===== src/rtl/fir_mac_sched.sv =====
// Control scheduler for a folded symmetric FIR with one shared MAC: per sample it sequences the delay-line write, NPAIR+1 folded-tap MAC steps and the output load.
// Optional sticky dropped-sample flag enabled by defining FIR_MAC_SCHED_OVERRUN_EN.
`timescale 1ns/1ps
module fir_mac_sched #(
    parameter int NUM_TAPS = 101,
    parameter int AW       = 7,
    parameter int CW       = 6
) (
    input  logic          sys_clk,
    input  logic          reset,
    input  logic          sam_clk_en,
    output logic          wr_en,
    output logic [AW-1:0] wr_addr,
    output logic [AW-1:0] rd_addr_a,
    output logic [AW-1:0] rd_addr_b,
    output logic [CW-1:0] coef_addr,
    output logic          pair_sel,
    output logic          acc_clr,
    output logic          acc_en,
    output logic          y_load,
    output logic          busy,
    output logic          overrun
);

    localparam int            NPAIR     = (NUM_TAPS - 1) / 2;
    localparam logic [CW-1:0] K_LAST    = CW'(NPAIR);
    localparam logic [AW:0]   TAPS_W    = (AW+1)'(NUM_TAPS);
    localparam logic [AW-1:0] WPTR_LAST = AW'(NUM_TAPS - 1);

    typedef enum logic [1:0] {
        ST_IDLE = 2'd0,
        ST_CLR  = 2'd1,
        ST_RUN  = 2'd2,
        ST_DUMP = 2'd3
    } state_t;

    state_t        state_q, state_d;
    logic [CW-1:0] k_q, k_d;
    logic [AW-1:0] wptr_q, wptr_d;

    logic          wr_en_q, wr_en_d;
    logic [AW-1:0] wr_addr_q, wr_addr_d;
    logic [AW-1:0] rd_addr_a_q, rd_addr_a_d;
    logic [AW-1:0] rd_addr_b_q, rd_addr_b_d;
    logic [CW-1:0] coef_addr_q, coef_addr_d;
    logic          pair_sel_q, pair_sel_d;
    logic          acc_clr_q, acc_clr_d;
    logic          acc_en_q, acc_en_d;
    logic          y_load_q, y_load_d;
    logic          busy_q, busy_d;

    // Both operands are below NUM_TAPS, so one conditional correction keeps the result in range.
    function automatic logic [AW-1:0] addr_sub(input logic [AW-1:0] wp, input logic [CW-1:0] k);
        logic [AW:0] w;
        logic [AW:0] kk;
        w  = {1'b0, wp};
        kk = (AW+1)'(k);
        if (w >= kk) begin
            return AW'(w - kk);
        end else begin
            return AW'(w + TAPS_W - kk);
        end
    endfunction

    function automatic logic [AW-1:0] addr_add1(input logic [AW-1:0] wp, input logic [CW-1:0] k);
        logic [AW:0] s;
        s = {1'b0, wp} + (AW+1)'(k) + (AW+1)'(1'b1);
        if (s >= TAPS_W) begin
            return AW'(s - TAPS_W);
        end else begin
            return AW'(s);
        end
    endfunction

    // Next-state logic: tap-pair counter and write pointer advance.
    always_comb begin
        state_d = state_q;
        k_d     = k_q;
        wptr_d  = wptr_q;
        case (state_q)
            ST_IDLE: begin
                if (sam_clk_en) begin
                    state_d = ST_CLR;
                end else begin
                    state_d = ST_IDLE;
                end
                k_d = '0;
            end
            ST_CLR: begin
                state_d = ST_RUN;
                k_d     = '0;
            end
            ST_RUN: begin
                if (k_q == K_LAST) begin
                    state_d = ST_DUMP;
                end else begin
                    k_d = k_q + CW'(1'b1);
                end
            end
            ST_DUMP: begin
                state_d = ST_IDLE;
                k_d     = '0;
                if (wptr_q == WPTR_LAST) begin
                    wptr_d = '0;
                end else begin
                    wptr_d = wptr_q + AW'(1'b1);
                end
            end
            default: begin
                state_d = ST_IDLE;
                k_d     = '0;
            end
        endcase
    end

    // Output decode from the upcoming state so every output is a flop aligned with its state.
    always_comb begin
        wr_en_d     = 1'b0;
        acc_clr_d   = 1'b0;
        acc_en_d    = 1'b0;
        pair_sel_d  = 1'b0;
        y_load_d    = 1'b0;
        busy_d      = 1'b0;
        wr_addr_d   = wr_addr_q;
        rd_addr_a_d = rd_addr_a_q;
        rd_addr_b_d = rd_addr_b_q;
        coef_addr_d = coef_addr_q;
        case (state_d)
            ST_CLR: begin
                wr_en_d   = 1'b1;
                acc_clr_d = 1'b1;
                busy_d    = 1'b1;
                wr_addr_d = wptr_q;
            end
            ST_RUN: begin
                acc_en_d    = 1'b1;
                busy_d      = 1'b1;
                coef_addr_d = k_d;
                rd_addr_a_d = addr_sub(wptr_q, k_d);
                if (k_d == K_LAST) begin
                    rd_addr_b_d = addr_sub(wptr_q, k_d);
                    pair_sel_d  = 1'b0;
                end else begin
                    rd_addr_b_d = addr_add1(wptr_q, k_d);
                    pair_sel_d  = 1'b1;
                end
            end
            ST_DUMP: begin
                y_load_d = 1'b1;
                busy_d   = 1'b1;
            end
            ST_IDLE: begin
                busy_d = 1'b0;
            end
            default: begin
                busy_d = 1'b0;
            end
        endcase
    end

    // State, counters and registered outputs.
    always_ff @(posedge sys_clk or negedge reset) begin
        if (!reset) begin
            state_q     <= ST_IDLE;
            k_q         <= '0;
            wptr_q      <= '0;
            wr_en_q     <= 1'b0;
            wr_addr_q   <= '0;
            rd_addr_a_q <= '0;
            rd_addr_b_q <= '0;
            coef_addr_q <= '0;
            pair_sel_q  <= 1'b0;
            acc_clr_q   <= 1'b0;
            acc_en_q    <= 1'b0;
            y_load_q    <= 1'b0;
            busy_q      <= 1'b0;
        end else begin
            state_q     <= state_d;
            k_q         <= k_d;
            wptr_q      <= wptr_d;
            wr_en_q     <= wr_en_d;
            wr_addr_q   <= wr_addr_d;
            rd_addr_a_q <= rd_addr_a_d;
            rd_addr_b_q <= rd_addr_b_d;
            coef_addr_q <= coef_addr_d;
            pair_sel_q  <= pair_sel_d;
            acc_clr_q   <= acc_clr_d;
            acc_en_q    <= acc_en_d;
            y_load_q    <= y_load_d;
            busy_q      <= busy_d;
        end
    end

`ifdef FIR_MAC_SCHED_OVERRUN_EN
    logic overrun_q, overrun_d;

    // Any strobe arriving while a sample is in flight is lost; remember it until reset.
    always_comb begin
        overrun_d = overrun_q | (sam_clk_en & busy_q);
    end

    // Sticky overrun flag register.
    always_ff @(posedge sys_clk or negedge reset) begin
        if (!reset) begin
            overrun_q <= 1'b0;
        end else begin
            overrun_q <= overrun_d;
        end
    end

    assign overrun = overrun_q;
`else
    assign overrun = 1'b0;
`endif

    assign wr_en     = wr_en_q;
    assign wr_addr   = wr_addr_q;
    assign rd_addr_a = rd_addr_a_q;
    assign rd_addr_b = rd_addr_b_q;
    assign coef_addr = coef_addr_q;
    assign pair_sel  = pair_sel_q;
    assign acc_clr   = acc_clr_q;
    assign acc_en    = acc_en_q;
    assign y_load    = y_load_q;
    assign busy      = busy_q;

endmodule


===== config.mk =====
export PLATFORM = asap7
export DESIGN_NAME = fir_mac_sched
export DESIGN_NICKNAME = d
export VERILOG_FILES = /design/src/rtl/fir_mac_sched.sv
export SDC_FILE = /design/constraint.sdc
export NUM_CORES = 1
export LEC_CHECK = 0
export ABC_AREA = 1
export BUFFER_PORTS_ARGS = -buffer_cell BUFx3_ASAP7_75t_R
export CAP_MARGIN = 0
export CORE_MARGIN = 2
export CORE_UTILIZATION = 56
export CORNER = WC
export CTS_CLUSTER_SIZE = 16
export DETAILED_ROUTE_END_ITERATION = 16
export PLACE_DENSITY = 0.74
export SLEW_MARGIN = 0
export SYNTH_ARGS = -nofsm -noshare
export SYNTH_HDL_FRONTEND = slang
export SYNTH_SLANG_ARGS = --single-unit

===== constraint.sdc =====
# times in ps, capacitances in fF
create_clock -name sys_clk -period 1350 [get_ports sys_clk]
set_input_delay 0 -clock sys_clk [delete_from_list [all_inputs] [get_ports sys_clk]]
set_output_delay 0 -clock sys_clk [all_outputs]
set_load 0.5 [all_outputs]

===== asap7_excerpts/config.mk =====
# Some lines of asap7/config.mk
# A value set with ?= is a default, which the design's own settings replace.
export DONT_USE_CELLS          = *x1p*_ASAP7* *xp*_ASAP7*
export DONT_USE_CELLS          += SDF* ICG*
export MIN_ROUTING_LAYER       ?= M2
export MIN_CLK_ROUTING_LAYER   ?= M4
export MAX_ROUTING_LAYER       ?= M7

===== asap7_excerpts/tech.lef =====
# Some lines of asap7/lef/asap7_tech_1x_201209.lef
LAYER M1
  TYPE ROUTING ;
  DIRECTION VERTICAL ;
  PITCH 0.036 ;
  WIDTH 0.018 ;
END M1
LAYER M2
  TYPE ROUTING ;
  DIRECTION HORIZONTAL ;
  WIDTH 0.018 ;
  PITCH 0.045 0.036 ;
END M2
LAYER M3
  TYPE ROUTING ;
  DIRECTION VERTICAL ;
  PITCH 0.036 ;
  WIDTH 0.018 ;
END M3
LAYER M4
  TYPE ROUTING ;
  DIRECTION HORIZONTAL ;
  PITCH 0.048 ;
  WIDTH 0.024 ;
END M4
LAYER M5
  TYPE ROUTING ;
  DIRECTION VERTICAL ;
  PITCH 0.048 ;
  WIDTH 0.024 ;
END M5
LAYER M6
  TYPE ROUTING ;
  DIRECTION HORIZONTAL ;
  PITCH 0.064 ;
  WIDTH 0.032 ;
END M6
LAYER M7
  TYPE ROUTING ;
  DIRECTION VERTICAL ;
  PITCH 0.064 ;
  WIDTH 0.032 ;
  TYPE ROUTING ;
  DIRECTION VERTICAL ;
END M7
# Some lines of asap7/lef/asap7sc7p5t_28_R_1x_220121a.lef
SITE asap7sc7p5t
  CLASS CORE ;
  SIZE 0.054 BY 0.270 ;
END asap7sc7p5t

===== asap7_excerpts/setRC.tcl =====
# Some lines of asap7/setRC.tcl
# Resistance in kohm and capacitance in fF, per um of wire. Final timing uses extracted values instead.
set_layer_rc -layer M2 -resistance 4.62311E-02 -capacitance 1.84542E-01
set_layer_rc -layer M3 -resistance 3.63251E-02 -capacitance 1.53955E-01
set_layer_rc -layer M4 -resistance 2.03083E-02 -capacitance 1.89434E-01
set_layer_rc -layer M5 -resistance 1.93005E-02 -capacitance 1.71593E-01
set_layer_rc -layer M6 -resistance 1.18619E-02 -capacitance 1.76146E-01
set_layer_rc -layer M7 -resistance 1.25311E-02 -capacitance 1.47030E-01
set_wire_rc -signal -resistance 3.23151E-02 -capacitance 1.73323E-01
set_wire_rc -clock -resistance 5.13971E-02 -capacitance 1.44549E-01

===== asap7_excerpts/cells.lib =====
/* Excerpt of the cell library that the flow read, with its values unchanged. Cells: for some kinds
   of gate, the type with the most instances after synthesis of run 1. Some cells of the worst setup
   path after synthesis of run 1 are included. Some of that path's arcs have their delay table, in
   full. Of an arc's conditions, only those that set its delay on the path are kept. Further tables
   are examples, with their first few index points only. All files have the units and conditions of
   the first. Other cells, attributes and tables are omitted. */
/* asap7/lib/NLDM/asap7sc7p5t_INVBUF_RVT_SS_nldm_220122.lib.gz */
library (asap7sc7p5t_INVBUF_RVT_SS_nldm_211120) {
  delay_model : table_lookup;
  capacitive_load_unit (1,ff);
  leakage_power_unit : "1pW";
  time_unit : "1ps";
  voltage_unit : "1V";
  nom_temperature : 100;
  nom_voltage : 0.63;
  operating_conditions (PVT_0P63V_100C) {
    process : 1;
    temperature : 100;
    voltage : 0.63;
  }
  cell (INVx1_ASAP7_75t_R) {
    area : 0.04374;
    leakage_power () {
      value : 707.158;
    }
    pin (Y) {
      direction : output;
      function : "!A";
    }
    pin (A) {
      direction : input;
      capacitance : 0.578766;
      rise_capacitance : 0.578766;
      fall_capacitance : 0.578112;
    }
  }
}
/* asap7/lib/NLDM/asap7sc7p5t_OA_RVT_SS_nldm_211120.lib.gz */
library (asap7sc7p5t_OA_RVT_SS_nldm_211120) {
  lu_table_template (delay_template_7x7_x1) {
    variable_1 : input_net_transition;
    variable_2 : total_output_net_capacitance;
  }
  cell (OAI21x1_ASAP7_75t_R) {
    area : 0.11664;
    leakage_power () {
      value : 1909.21;
    }
    pin (Y) {
      direction : output;
      function : "(!A1 * !A2) + (!B)";
      timing () {
        related_pin : "B";
        timing_sense : negative_unate;
        timing_type : combinational;
        when : "(!A1 * A2)";
        cell_rise (delay_template_7x7_x1) {
          index_1 ("5, 10, 20, 40, 80, 160, 320");
          index_2 ("0.72, 1.44, 2.88, 5.76, 11.52, 23.04, 46.08");
          values ( \
            "8.19309, 10.6471, 15.4318, 24.8415, 43.4322, 80.3532, 154.138", \
            "10.0021, 12.4443, 17.2734, 26.6699, 45.2691, 82.1106, 155.905", \
            "13.127, 16.0985, 20.9088, 30.3401, 48.9148, 85.7386, 159.617", \
            "17.3281, 21.4782, 27.9025, 37.7898, 56.5249, 93.3597, 166.807", \
            "22.5273, 28.4069, 37.5461, 51.2348, 71.7405, 108.416, 181.954", \
            "29.4795, 37.3772, 49.853, 68.9782, 97.3954, 139.059, 212.137", \
            "37.8437, 48.1842, 65.2948, 91.8773, 131.752, 189.849, 273.82" \
          );
        }
      }
    }
    pin (A1) {
      direction : input;
      capacitance : 1.02824;
      rise_capacitance : 1.02824;
      fall_capacitance : 1.01848;
    }
    pin (A2) {
      direction : input;
      capacitance : 0.874367;
      rise_capacitance : 0.874367;
      fall_capacitance : 0.872499;
    }
    pin (B) {
      direction : input;
      capacitance : 1.16756;
      rise_capacitance : 1.16664;
      fall_capacitance : 1.16756;
    }
  }
}
/* asap7/lib/NLDM/asap7sc7p5t_SEQ_RVT_SS_nldm_220123.lib */
library (asap7sc7p5t_SEQ_RVT_SS_nldm_220123) {
  power_lut_template (passive_power_template_7x1) {
    variable_1 : input_transition_time;
  }
  cell (DFFASRHQNx1_ASAP7_75t_R) {
    area : 0.37908;
    leakage_power () {
      value : 4004.39;
    }
    pin (QN) {
      direction : output;
      function : "IQN";
    }
    pin (CLK) {
      direction : input;
      capacitance : 0.433982;
      rise_capacitance : 0.433982;
      fall_capacitance : 0.433396;
      internal_power () {
        when : "(!D * !RESETN * !SETN * !QN)";
        rise_power (passive_power_template_7x1) {
          index_1 ("5, 10");
          values ( \
            "0.212268, 0.210696" \
          );
        }
      }
    }
    pin (D) {
      direction : input;
      capacitance : 0.527811;
      rise_capacitance : 0.527811;
      fall_capacitance : 0.521693;
    }
    pin (RESETN) {
      direction : input;
      capacitance : 0.704025;
      rise_capacitance : 0.704025;
      fall_capacitance : 0.701066;
    }
    pin (SETN) {
      direction : input;
      capacitance : 1.02641;
      rise_capacitance : 1.02641;
      fall_capacitance : 1.0259;
    }
    ff (IQN,IQNN) {
      clear : "!SETN";
      clocked_on : "CLK";
      next_state : "!D";
      preset : "!RESETN";
    }
  }
}
/* asap7/lib/NLDM/asap7sc7p5t_SIMPLE_RVT_SS_nldm_211120.lib.gz */
library (asap7sc7p5t_SIMPLE_RVT_SS_nldm_211120) {
  lu_table_template (delay_template_7x7_x1) {
    variable_1 : input_net_transition;
    variable_2 : total_output_net_capacitance;
  }
  cell (NAND2x1_ASAP7_75t_R) {
    area : 0.08748;
    leakage_power () {
      value : 1019.9;
    }
    pin (Y) {
      direction : output;
      function : "(!A) + (!B)";
      timing () {
        related_pin : "A";
        timing_sense : negative_unate;
        timing_type : combinational;
        cell_fall (delay_template_7x7_x1) {
          index_1 ("5, 10, 20, 40, 80, 160, 320");
          index_2 ("0.72, 1.44, 2.88, 5.76, 11.52, 23.04, 46.08");
          values ( \
            "10.402, 13.6025, 19.934, 32.554, 57.7606, 108.158, 208.919", \
            "12.0322, 15.2586, 21.6163, 34.2424, 59.4611, 109.865, 210.637", \
            "14.6827, 18.1063, 24.5065, 37.1576, 62.3612, 112.783, 213.525", \
            "18.3263, 22.4295, 29.7093, 42.6, 67.7948, 118.3, 218.948", \
            "23.3257, 28.7459, 37.6811, 52.6073, 78.271, 128.941, 229.611", \
            "28.8695, 36.6375, 48.7152, 67.6634, 98.083, 150.588, 250.867", \
            "33.6787, 45.0014, 62.3365, 88.6727, 127.749, 188.975, 294.827" \
          );
        }
      }
    }
    pin (A) {
      direction : input;
      capacitance : 0.924899;
      rise_capacitance : 0.924899;
      fall_capacitance : 0.89242;
    }
    pin (B) {
      direction : input;
      capacitance : 0.924444;
      rise_capacitance : 0.924352;
      fall_capacitance : 0.924444;
    }
  }
  cell (NOR2x1_ASAP7_75t_R) {
    area : 0.08748;
    leakage_power () {
      value : 1352.53;
    }
    pin (Y) {
      direction : output;
      function : "(!A * !B)";
    }
    pin (A) {
      direction : input;
      capacitance : 0.940205;
      rise_capacitance : 0.913092;
      fall_capacitance : 0.940205;
    }
    pin (B) {
      direction : input;
      capacitance : 0.955654;
      rise_capacitance : 0.955654;
      fall_capacitance : 0.953931;
    }
  }
}

---- The excerpt's cells in the synthesized netlist of run 1 ----
instances and area
  cell                           count  area (um^2)
  INVx1                          74     3.237
  DFFASRHQNx1                    47     17.817
  NOR2x1                         37     3.237
  NAND2x1                        31     2.712
  OAI21x1                        30     3.499
  types not in the excerpt (29)  146    16.927
  all cells                      365    47.429

---- Worst setup path after synthesis of run 1, arc by arc ----
Ideal clock, no wire load.
start of the path
  kind .................................... flip-flop to flip-flop
  launch clock arrival .................... 0.0 ps
arc by arc
  cell         pins     transitions  input transition (ps)  load (fF)  arc delay (ps)
  DFFASRHQNx1  CLK->QN  rise->fall   0.0                    3.49       106.4
  INVx2        A->Y     fall->rise   65.8                   1.93       26.0
  NOR2x2       B->Y     rise->fall   31.3                   8.63       37.8
  INVx3        A->Y     fall->rise   62.7                   7.89       41.5
  NOR2x1       A->Y     rise->fall   52.1                   2.93       40.2
  NAND2x1      B->Y     fall->rise   44.0                   3.31       43.4
  INVx1        A->Y     rise->fall   67.1                   0.51       20.1
  OA21x2       A1->Y    fall->fall   21.2                   1.40       40.0
  MAJx2        A->Y     fall->fall   17.9                   1.40       42.5
  FAx1         CI->CON  fall->rise   18.9                   2.32       52.6
  NAND2x1      A->Y     rise->fall   103.3                  0.54       23.4
  OA21x2       A2->Y    fall->fall   22.0                   2.97       46.4
  NAND2x2      B->Y     fall->rise   25.6                   6.58       36.8
  NAND2x1      B->Y     rise->fall   59.8                   1.17       23.8
  OAI21x1      B->Y     fall->rise   26.9                   0.78       14.9
  XOR2x2       A->Y     rise->fall   28.1                   0.88       43.9
  AOI21x1      A2->Y    fall->rise   16.4                   0.53       16.6
end of the path
  arrival ................................. 656.4 ps
  required time ........................... 1,312.3 ps
  path slack .............................. 655.9 ps

==> impl_metrics.toml, run 1 <==
[run_status]
status = "finished, final reports clean"

[final_layout]
fin_nets = 458
final_util = 0.674
areaGrowthSynthToFinish_pct = 15.6
stdcell_area_um2 = 54.8
antennaDiodeCount = 0
drive_gt1_frac = 0.236

[synthesis]
yosys_warnings = 1
ys_seq_elements = 47
syn-instance-count = 365
syn_area_um2 = 47.4
yosysSeqAreaShare = 0.376
synth.area.top_cells = "DFFASRHQNx1 38%, OAI21x1 7.4%, INVx1 6.8%, NOR2x1 6.8%, NAND2x1 5.7%"
synth_most_common_cell = "INVx1"
async_reset_ff_frac = 1.00
synth_top_cells_by_count = "74 x INVx1, 47 x DFFASRHQNx1, 37 x NOR2x1"
syn_avg_cell_area_um2 = 0.130
ys.flop_type = "DFFASRHQNx1"
synth_top_area_share = 0.376
synth.distinct_cells = 34
yosys.area.top_type = "DFFASRHQNx1"

[power_and_ir_drop]
finalPower_uw = 222
peakVddDrop_uv = 1210
powerDensity_mw_per_mm2 = 4060
p_int_uw = 118
share_clk_of_total_power = 0.071
cellLeakagePower_uw = 0.545
power_frac_comb = 0.687
p_sw_frac = 0.468
p_switching_uw = 104
seqPwrFrac = 0.242

[detailed_routing]
drt-wirelength-per-cell_um = 1.63
ant_nets = 0
drt-m2-wl_um = 331
drt_iter0_drc = 39
dr.pass1.iters = 2
drt-vias-per-instance = 5.99
dr_wl_m4_um = 65
vias = 3093
m3_length_um = 424
drc = 0
wl_um = 841

[worst_setup_path]
cp_slowest_cell = "DFFASRHQNx1"
path_max_fanout = 9
critPathBufInv = 3
cp_cell_sequence = "INVx2, NOR2x2, INVx3, NOR2x1, NAND2x1, INVx1, OA21x2, MAJx2, FAx1, NAND2x1, OA21x2, NAND2x2, NAND2x1, OAI21x1, XOR2x2, AOI21x1"
crit_path_end_kind = "flip-flop"
required_ps = 1406
cp_top_family = "simple AND/OR/NAND/NOR gates"
cp_common_cell = "NAND2x1"
worstSetupPathType = "flip-flop to flip-flop"
worstSetupStartpointType = "flip-flop"
cp_slowest_stage_delay_ps = 132
cp.arrival_ps = 815

[job]
max-cap-violations = 0

[clock_network]
cts-root-buf = "BUFx2"
cts_buffers = 5
clk_pin_slew_ps = 73
cts_setup_buffers = 0
cts_max_level = 2
clkSinkCount = 47
clk_path_buf_depth = 2
clock_latency_ps = 88
cts_tree = "done"

[place]
post-place-ws_ps = 605
place_congestion = 0.596
io_buffers = 35
placed_area_um2 = 53.6
dp_hpwl_um = 681

[sta]
fin_setup_tns_ps = 0
slew_viol_final = 0
max_slew_margin = 0.315
min_period_ps = 759
skew_ps = 9.57
finalHoldViolations = 0
finalCritPeriodShare = 0.563
setup_viol = 0
rsz0062_at_grt = "no"
worst_slack_ps = 591
worstMarginPinSlew_ps = 219
fmax_mhz = 1320

[min_path]
hp-class = "primary input to asynchronous set/reset pin"

[die]
pin_count = 37
chipWidth_um = 13.2
core_um2 = 81.3
fp.dieArea_um2 = 174
rows = 33
chipHeight_um = 13.2
start_util = 0.583

[grt]
grt_max_degree = 48
grt_pass1_vias = 2970
grt.overflow.total = 0
grtUsageTotal = 0.0598
grt_pass1_wl_um = 1410
## flip-flops by register name, indices dropped and copies added (netlist names)
register and cells:
rd_addr_a 7, rd_addr_b 7, wptr_q 7, wr_addr 7
coef_addr 6, k_q 6, state_q 2, acc_clr 1
acc_en 1, busy 1, pair_sel 1, y_load 1
## through the flow
step	instances	hold slack [ps]
after floorplan	411	-28.2
after global placement	501	47.4
after detailed placement	501	47.4
after CTS	516	15.7
after global routing	516	16.8
final	516	14.7
## cells in the final DEF, fill, tap and decap left out, types with 2 or more instances in the layout
master / instances
AND2x2: 8
AND3x1: 9
AO21x1: 27
AOI21x1: 16
AOI22x1: 2
BUFx2: 12
BUFx3: 35
DFFASRHQNx1: 47
FAx1: 6
INVx1: 74
INVx2: 4
INVx3: 3
MAJx2: 3
NAND2x1: 31
NAND2x2: 7
NAND3x1: 4
NOR2x1: 37
NOR2x2: 5
NOR3x1: 3
OA21x2: 7
OAI21x1: 30
OAI22x1: 3
OR3x1: 2
TIEHIx1: 47
XNOR2x2: 2
XOR2x2: 15
## path summary, 6_finish.rpt
check,start,endpoint,slack [ps],cells past startpoint
max in group asynchronous,reset,rd_addr_a[3],1275,6
min,reset,wr_addr[5],15,6
min in group sys_clk,sam_clk_en,acc_clr,18,4
max reg2reg,state_q[0],rd_addr_a[1],591,16
min reg2reg,rd_addr_a[4],rd_addr_a[4],80,1
max,state_q[0],rd_addr_a[1],591,16
## power groups by stage
| stage | Sequential, µW | Combinational [µW] | Clock [µW] |
|---|---|---|---|
| 2_1_floorplan | 51.5 | 133 | 0 |
| 3_3_place_gp | 54.8 | 153 | 0 |
| 3_5_place_dp | 54.9 | 154 | 0 |
| 4_1_cts | 54.0 | 154 | 16.0 |
| 5_1_grt | 54.8 | 162 | 17.0 |
| 6_report | 53.9 | 153 | 15.7 |
## kinds of logic (layout without fill, tap and decap cells)
group | after synthesis | after routing | share of synthesized area
compound gates | 87 | 87 | 0.199
xor+xnor | 17 | 17 | 0.0575
fa+ha+maj | 9 | 9 | 0.0341
buf+inv | 92 | 131 | 0.0953
flops | 47 | 47 | 0.376
other cells | 2 | 48 | 0.00184
simple gates | 111 | 111 | 0.236
## metal layers
| layer | share of wire | track usage |
|---|---|---|
| M7 | 0 | 0 |
| M5 | 0.024 | 0.0133 |
| M3 | 0.50 | 0.126 |
| M4 | 0.077 | 0.0179 |
| M2 | 0.39 | 0.132 |
| M6 | 0 | 0 |
## timing repair
| item | in CTS | in global routing |
|---|---|---|
| hold buffers | 7 | 0 |
| setup endpoints to repair | 0 | 0 |
| endpoints found under the hold margin | 48 | 0 |
## area by class of cell
class                           instances  area [µm²]
Fill cell                             492        26.5
Multi-Input combinational cell        224        25.0
Sequential cell                        47        17.8
Timing Repair Buffer                   43        3.72
Inverter                               80        3.62
Tie cell                               48        2.10
Tap cell                               66        1.92
Clock buffer                            5       0.365
Clock inverter                          3       0.292
## worst min-delay path, cell delays in order
cell,delay [ps]
BUFx2,19
BUFx2,23
BUFx2,23
BUFx3,21
BUFx2,24
BUFx6f,51
(Power assumes the default switching activity.)
==> run 2, diff against run 1 <==
--- a/config.mk
+++ b/config.mk
@@ -5,7 +5,7 @@
 export SDC_FILE = /design/constraint.sdc
 export NUM_CORES = 1
 export LEC_CHECK = 0
-export ABC_AREA = 1
+export ABC_AREA = 0
 export BUFFER_PORTS_ARGS = -buffer_cell BUFx3_ASAP7_75t_R
 export CAP_MARGIN = 0
 export CORE_MARGIN = 2
==> constraint.sdc (replaced) <==
# times in ps, capacitances in fF
create_clock -name sys_clk -period 770 [get_ports sys_clk]
set_input_delay 0 -clock sys_clk [delete_from_list [all_inputs] [get_ports sys_clk]]
set_output_delay 0 -clock sys_clk [all_outputs]
set_load 0.5 [all_outputs]
==> impl_metrics.toml, run 2 <==
[place]
dp_hpwl_um = 685
place_congestion = 0.551
io_buffers = 35

[worst_setup_path]
cp_slowest_stage_delay_ps = 132
r2r-end = "rd_addr_b[2]"
worstSetupStartpointType = "flip-flop"
timing.rr.start = "k_q[2]"
crit_path_end_kind = "flip-flop"
cp_slowest_cell = "DFFASRHQNx1"
path_max_fanout = 7
r2r_cells = 13
required_ps = 851
regToRegSetupSlack_ps = 38
worstSetupPathType = "flip-flop to flip-flop"
cp_cell_sequence = "NAND2x1, OR4x1, AOI21x1, INVx1, FAx1, INVx1, AOI22x1, AO21x1, XNOR2x2, OR3x1, OA211x2, AO21x1, OA211x2"
cp.arrival_ps = 814

[power_and_ir_drop]
finalPower_uw = 384
cellLeakagePower_uw = 0.533
powerDensity_mw_per_mm2 = 7160
peakVddDrop_uv = 2170

[sta]
max_slew_margin = 0.346
fmax_mhz = 1370
skew_ps = 10.0
slew_viol_final = 0
rsz0062_at_grt = "no"
fin_setup_tns_ps = 0
worstMarginPinSlew_ps = 209
setup_viol = 0
finalHoldViolations = 0
min_period_ps = 732
finalCritPeriodShare = 0.951

[grt]
grtUsageTotal = 0.0608
grt_pass1_wl_um = 1430
grt.overflow.total = 0
grt_max_degree = 48
grt_pass1_vias = 2970

[clock_network]
clk_pin_slew_ps = 64
clk_path_buf_depth = 2
cts_max_level = 2
cts_buffers = 5
cts-root-buf = "BUFx2"
cts_tree = "done"
clkSinkCount = 47
clock_latency_ps = 84

[die]
fp.dieArea_um2 = 173
pin_count = 37
rows = 33
chipHeight_um = 13.2
core_um2 = 80.8
chipWidth_um = 13.2
start_util = 0.582

[detailed_routing]
drc = 0
drt_iter0_drc = 107
wl_um = 864
drt-vias-per-instance = 6.45
drt-wirelength-per-cell_um = 1.77
dr.pass1.iters = 4
vias = 3154
ant_nets = 0

[final_layout]
fin_nets = 432
areaGrowthSynthToFinish_pct = 14.0
regArea_um2 = 17.8
nFillCells = 468
multi_input_area_um2 = 24.8
drive_gt1_frac = 0.348
antennaDiodeCount = 0
final_common_cell = "INVx1"
mostFrequentLayoutCells = "52 x INVx1, 47 x DFFASRHQNx1, 47 x TIEHIx1, 35 x BUFx3, 29 x NAND2x1"

[synthesis]
synth.area.top_cells = "DFFASRHQNx1 38%, XNOR2x2 5.5%, NAND2x1 5.4%, INVx1 4.8%, AO21x1 4.3%"
synth_top_cells_by_count = "52 x INVx1, 47 x DFFASRHQNx1, 29 x NAND2x1"
synth_most_common_cell = "INVx1"
syn-instance-count = 345
synth.distinct_cells = 39
syn_area_um2 = 47.0
async_reset_ff_frac = 1.00
yosys_warnings = 1
yosysSeqAreaShare = 0.379
syn_avg_cell_area_um2 = 0.136
ys.flop_type = "DFFASRHQNx1"
synth_top_area_share = 0.379
ys_seq_elements = 47
yosys.area.top_type = "DFFASRHQNx1"

[run_status]
status = "finished, final reports clean"

[min_path]
hp-class = "primary input to asynchronous set/reset pin"

[job]
max-cap-violations = 0
[run 2: changes by cell type after synthesis, moves of 6 or more]
cell     change
AND2x2       +9
AOI21x1      -6
BUFx2        +8
INVx1       -22
NAND2x2      -7
NOR2x1      -31
OA211x2     +12
OA21x2       +8
OAI21x1     -23
OR2x2        +8
OR3x1       +14
OR4x1        +6
XNOR2x2     +14
XOR2x2       -9
[run 2: cell families after synthesis]
| logic type | after synthesis | share of synthesized area |
|---|---|---|
| AOI/OAI and AO/OA | 83 | 0.208 |
| and+or+nand+nor | 102 | 0.197 |
| other | 2 | 0.00186 |
| xor gates and xnor gates | 24 | 0.0825 |
| buffers and inverters | 76 | 0.0912 |
| adders and majority gates | 11 | 0.0400 |
| DFF | 47 | 0.379 |
[run 2: stage by stage]
| step | hold slack (ps) | setup slack [ps] | std cells | instance area [µm²] | util |
|---|---|---|---|---|---|
| 2_1_floorplan | -28.2 | 34.6 | 391 | 49.0 | - |
| 3_3_place_gp | 47.7 | 62.6 | 476 | 52.6 | 0.650 |
| 3_5_place_dp | 49.9 | 50.0 | 476 | 52.6 | 0.650 |
| 4_1_cts | 3.13 | 40.5 | 489 | 53.6 | 0.663 |
| 5_1_grt | 3.22 | 8.92 | 489 | 53.6 | 0.663 |
| 6_report | 2.58 | 37.8 | 489 | 53.6 | 0.663 |
[run 2: power breakdown]
group          leakage, µW  total, µW  switching [µW]  internal [µW]
Combinational        0.421        261             127            134
Clock              0.00672       23.7            17.0           6.68
Sequential           0.105       99.3            16.1           83.1
Total                0.533        384             160            224
[run 2: final cells by class]
type,count,share of cell area
flip-flops and latches,47,0.332
inverters,53,0.0435
clock buffers,6,0.00816
clock inverters,1,0.00136
repair buffers,48,0.0762
multi-input cells,220,0.463
well taps,66,0.0359
tie cells,48,0.0392
[run 2: how the worst max path moves through the flow]
stage / startpoint / endpoint / slack, ps
floorplan: k_q[2] / rd_addr_b[2] / 35
global placement: k_q[0] / rd_addr_a[1] / 63
detailed placement: k_q[2] / rd_addr_b[2] / 50
CTS: k_q[0] / rd_addr_a[5] / 41
global route: k_q[2] / rd_addr_b[2] / 9
finish: k_q[2] / rd_addr_b[2] / 38
[run 2: critical path: cells and delay by family, from the launching register on]
family                     cells  cell delay, ps
DFF                            1             132
buffers and inverters          2              63
xor gates and xnor gates       1              66
AOI/OAI and AO/OA              6             266
adders and majority gates      1              42
and+or+nand+nor                3             160
[run 2: routing by layer]
layer / GRT usage / vias up / wire length, µm
M1: - / 1222 / -
M2: 0.137 / 1756 / 332
M3: 0.128 / 148 / 450
M4: 0.0148 / 28 / 62
M5: 0.0136 / 0 / 18
M6: 0 / 0 / 0
M7: 0 / - / 0
[run 2: repair_timing]
action / in CTS / in global routing
endpoints found under the hold margin: 48 / 0
hold buffers: 6 / 0
setup buffers: 0 / 0
==> run 3, diff against run 2 <==
--- a/config.mk
+++ b/config.mk
@@ -11,9 +11,10 @@
 export CORE_MARGIN = 2
 export CORE_UTILIZATION = 56
 export CORNER = WC
-export CTS_CLUSTER_SIZE = 16
+export CTS_CLUSTER_SIZE = 20
 export DETAILED_ROUTE_END_ITERATION = 16
 export PLACE_DENSITY = 0.74
+export RECOVER_POWER = 50
 export SLEW_MARGIN = 0
 export SYNTH_ARGS = -nofsm -noshare
 export SYNTH_HDL_FRONTEND = slang
==> impl_metrics.toml, run 3 (synthesized netlist as in run 2, its figures left out) <==
[run_status]
status = "finished, final reports clean"

[grt]
grt.overflow.total = 0
grtUsageTotal = 0.0608
grt_pass1_wl_um = 1430
grt_max_degree = 48
grt_pass1_vias = 2970

[detailed_routing]
ant_nets = 0
drt_iter0_drc = 113
drc = 0
drt-wirelength-per-cell_um = 1.78
wl_um = 868
dr.pass1.iters = 2
drt-vias-per-instance = 6.45
vias = 3155

[power_and_ir_drop]
finalPower_uw = 381
share_clk_of_total_power = 0.062
p_int_uw = 221
powerDensity_mw_per_mm2 = 7150
seqPwrFrac = 0.261
p_sw_frac = 0.419
p_switching_uw = 160
power_frac_comb = 0.677
cellLeakagePower_uw = 0.521
peakVddDrop_uv = 2130

[clock_network]
cts-root-buf = "BUFx2"
clk_path_buf_depth = 2
clk_pin_slew_ps = 63
cts_tree = "done"
clkSinkCount = 47
cts_max_level = 2
cts_buffers = 5
clock_latency_ps = 83

[worst_setup_path]
regToRegSetupSlack_ps = 37
cp_cell_sequence = "NAND2x1, OR4x1, AOI21x1, INVx1, FAx1, INVx1, AOI22x1, AO21x1, XNOR2x2, OR3x1, OA211x2, AO21x1, OA211x2"
worstSetupStartpointType = "flip-flop"
r2r_cells = 13
cp_slowest_stage_delay_ps = 132
cp_slowest_cell = "DFFASRHQNx1"
endpoint = "rd_addr_b[2]"
worstSetupPathType = "flip-flop to flip-flop"
r2r-end = "rd_addr_b[2]"
required_ps = 851
crit_path_end_kind = "flip-flop"
cp-startpoint = "k_q[2]"
cp.arrival_ps = 815
path_max_fanout = 7
timing.rr.start = "k_q[2]"

[place]
io_buffers = 35
dp_hpwl_um = 685
post-place-ws_ps = 50.0
place_congestion = 0.551

[sta]
rsz0062_at_grt = "no"
max_slew_margin = 0.0107
finalCritPeriodShare = 0.953
slew_viol_final = 0
finalHoldViolations = 0
setup_viol = 0
skew_ps = 9.54
hold_slack_ps = 27.6
fin_setup_tns_ps = 0
worstMarginPinSlew_ps = 317
worst_slack_ps = 36.5
min_period_ps = 733
fmax_mhz = 1360

[final_layout]
nFillCells = 476
drive_gt1_frac = 0.348
areaGrowthSynthToFinish_pct = 13.3
antennaDiodeCount = 0
mostFrequentLayoutCells = "52 x INVx1, 47 x DFFASRHQNx1, 47 x TIEHIx1, 36 x BUFx2, 29 x NAND2x1"
fin_nets = 432
final_common_cell = "INVx1"

[die]
chipWidth_um = 13.2
chipHeight_um = 13.2
pin_count = 37
start_util = 0.582
core_um2 = 80.8
rows = 33
fp.dieArea_um2 = 173

[job]
max-cap-violations = 0

[min_path]
hp-class = "primary input to flip-flop"
[run 3: cell types whose count changed in the layout (fill, tap and decap cells not counted)]
cell / delta
BUFx2: +18
BUFx6f: -1
BUFx3: -17
[run 3: through the flow]
| stage | area, µm² | util | instances |
|---|---|---|---|
| detailed placement | 52.6 | 0.650 | 476 |
| finish | 53.3 | 0.659 | 489 |
| global placement | 52.6 | 0.650 | 476 |
| CTS | 53.6 | 0.663 | 489 |
| floorplan | 49.0 | - | 391 |
| global route | 53.3 | 0.659 | 489 |
[run 3: worst min-delay path by stage]
stage	startpoint	end	depth (start not counted)
finish	sam_clk_en	acc_clr	4
global route	sam_clk_en	acc_clr	4
CTS	reset	rd_addr_b[3]	5
detailed placement	reset	rd_addr_a[5]	1
global placement	reset	rd_addr_a[0]	1
floorplan	reset	acc_clr	0
[run 3: routing by layer]
metal,vias up,wire (µm),part of all wire,track usage
M6,0,0,0,0
M2,1762,327,0.38,0.137
M7,-,0,0,0
M1,1223,-,-,-
M5,0,20,0.023,0.0136
M3,141,453,0.52,0.128
M4,29,66,0.076,0.0148
[run 3: what timing repair did]
action,4_1_cts,5_1_grt
hold buffers,6,0
hold endpoints to repair,48,0
setup buffers,0,0
[run 3: cell type report]
| cell class | instances | area (µm²) | area share |
|---|---|---|---|
| clock buffers | 6 | 0.437 | 0.00821 |
| clock inverters | 1 | 0.0729 | 0.00137 |
| inverters | 53 | 2.33 | 0.0438 |
| multi-input cells | 220 | 24.8 | 0.466 |
| flip-flops and latches | 47 | 17.8 | 0.334 |
| well taps | 66 | 1.92 | 0.0361 |
| tie cells | 48 | 2.10 | 0.0394 |
| repair buffers | 48 | 3.76 | 0.0706 |
[run 3: worst max-delay path: cells and delay by family, from the launching register on]
| kind | cells | cell delay, ps |
|---|---|---|
| buffers and inverters | 2 | 63 |
| AOI/OAI and AO/OA | 6 | 267 |
| xor gates and xnor gates | 1 | 66 |
| DFF | 1 | 132 |
| adders and majority gates | 1 | 42 |
| and+or+nand+nor | 3 | 159 |
[run 3: power by group through the flow]
stage | sequential [µW] | clock [µW] | combinational (µW)
global placement | 101 | 0 | 260
finish | 99.4 | 23.6 | 258
detailed placement | 101 | 0 | 262
global route | 101 | 26.2 | 273
CTS | 99.6 | 24.5 | 263
floorplan | 94.0 | 0 | 231
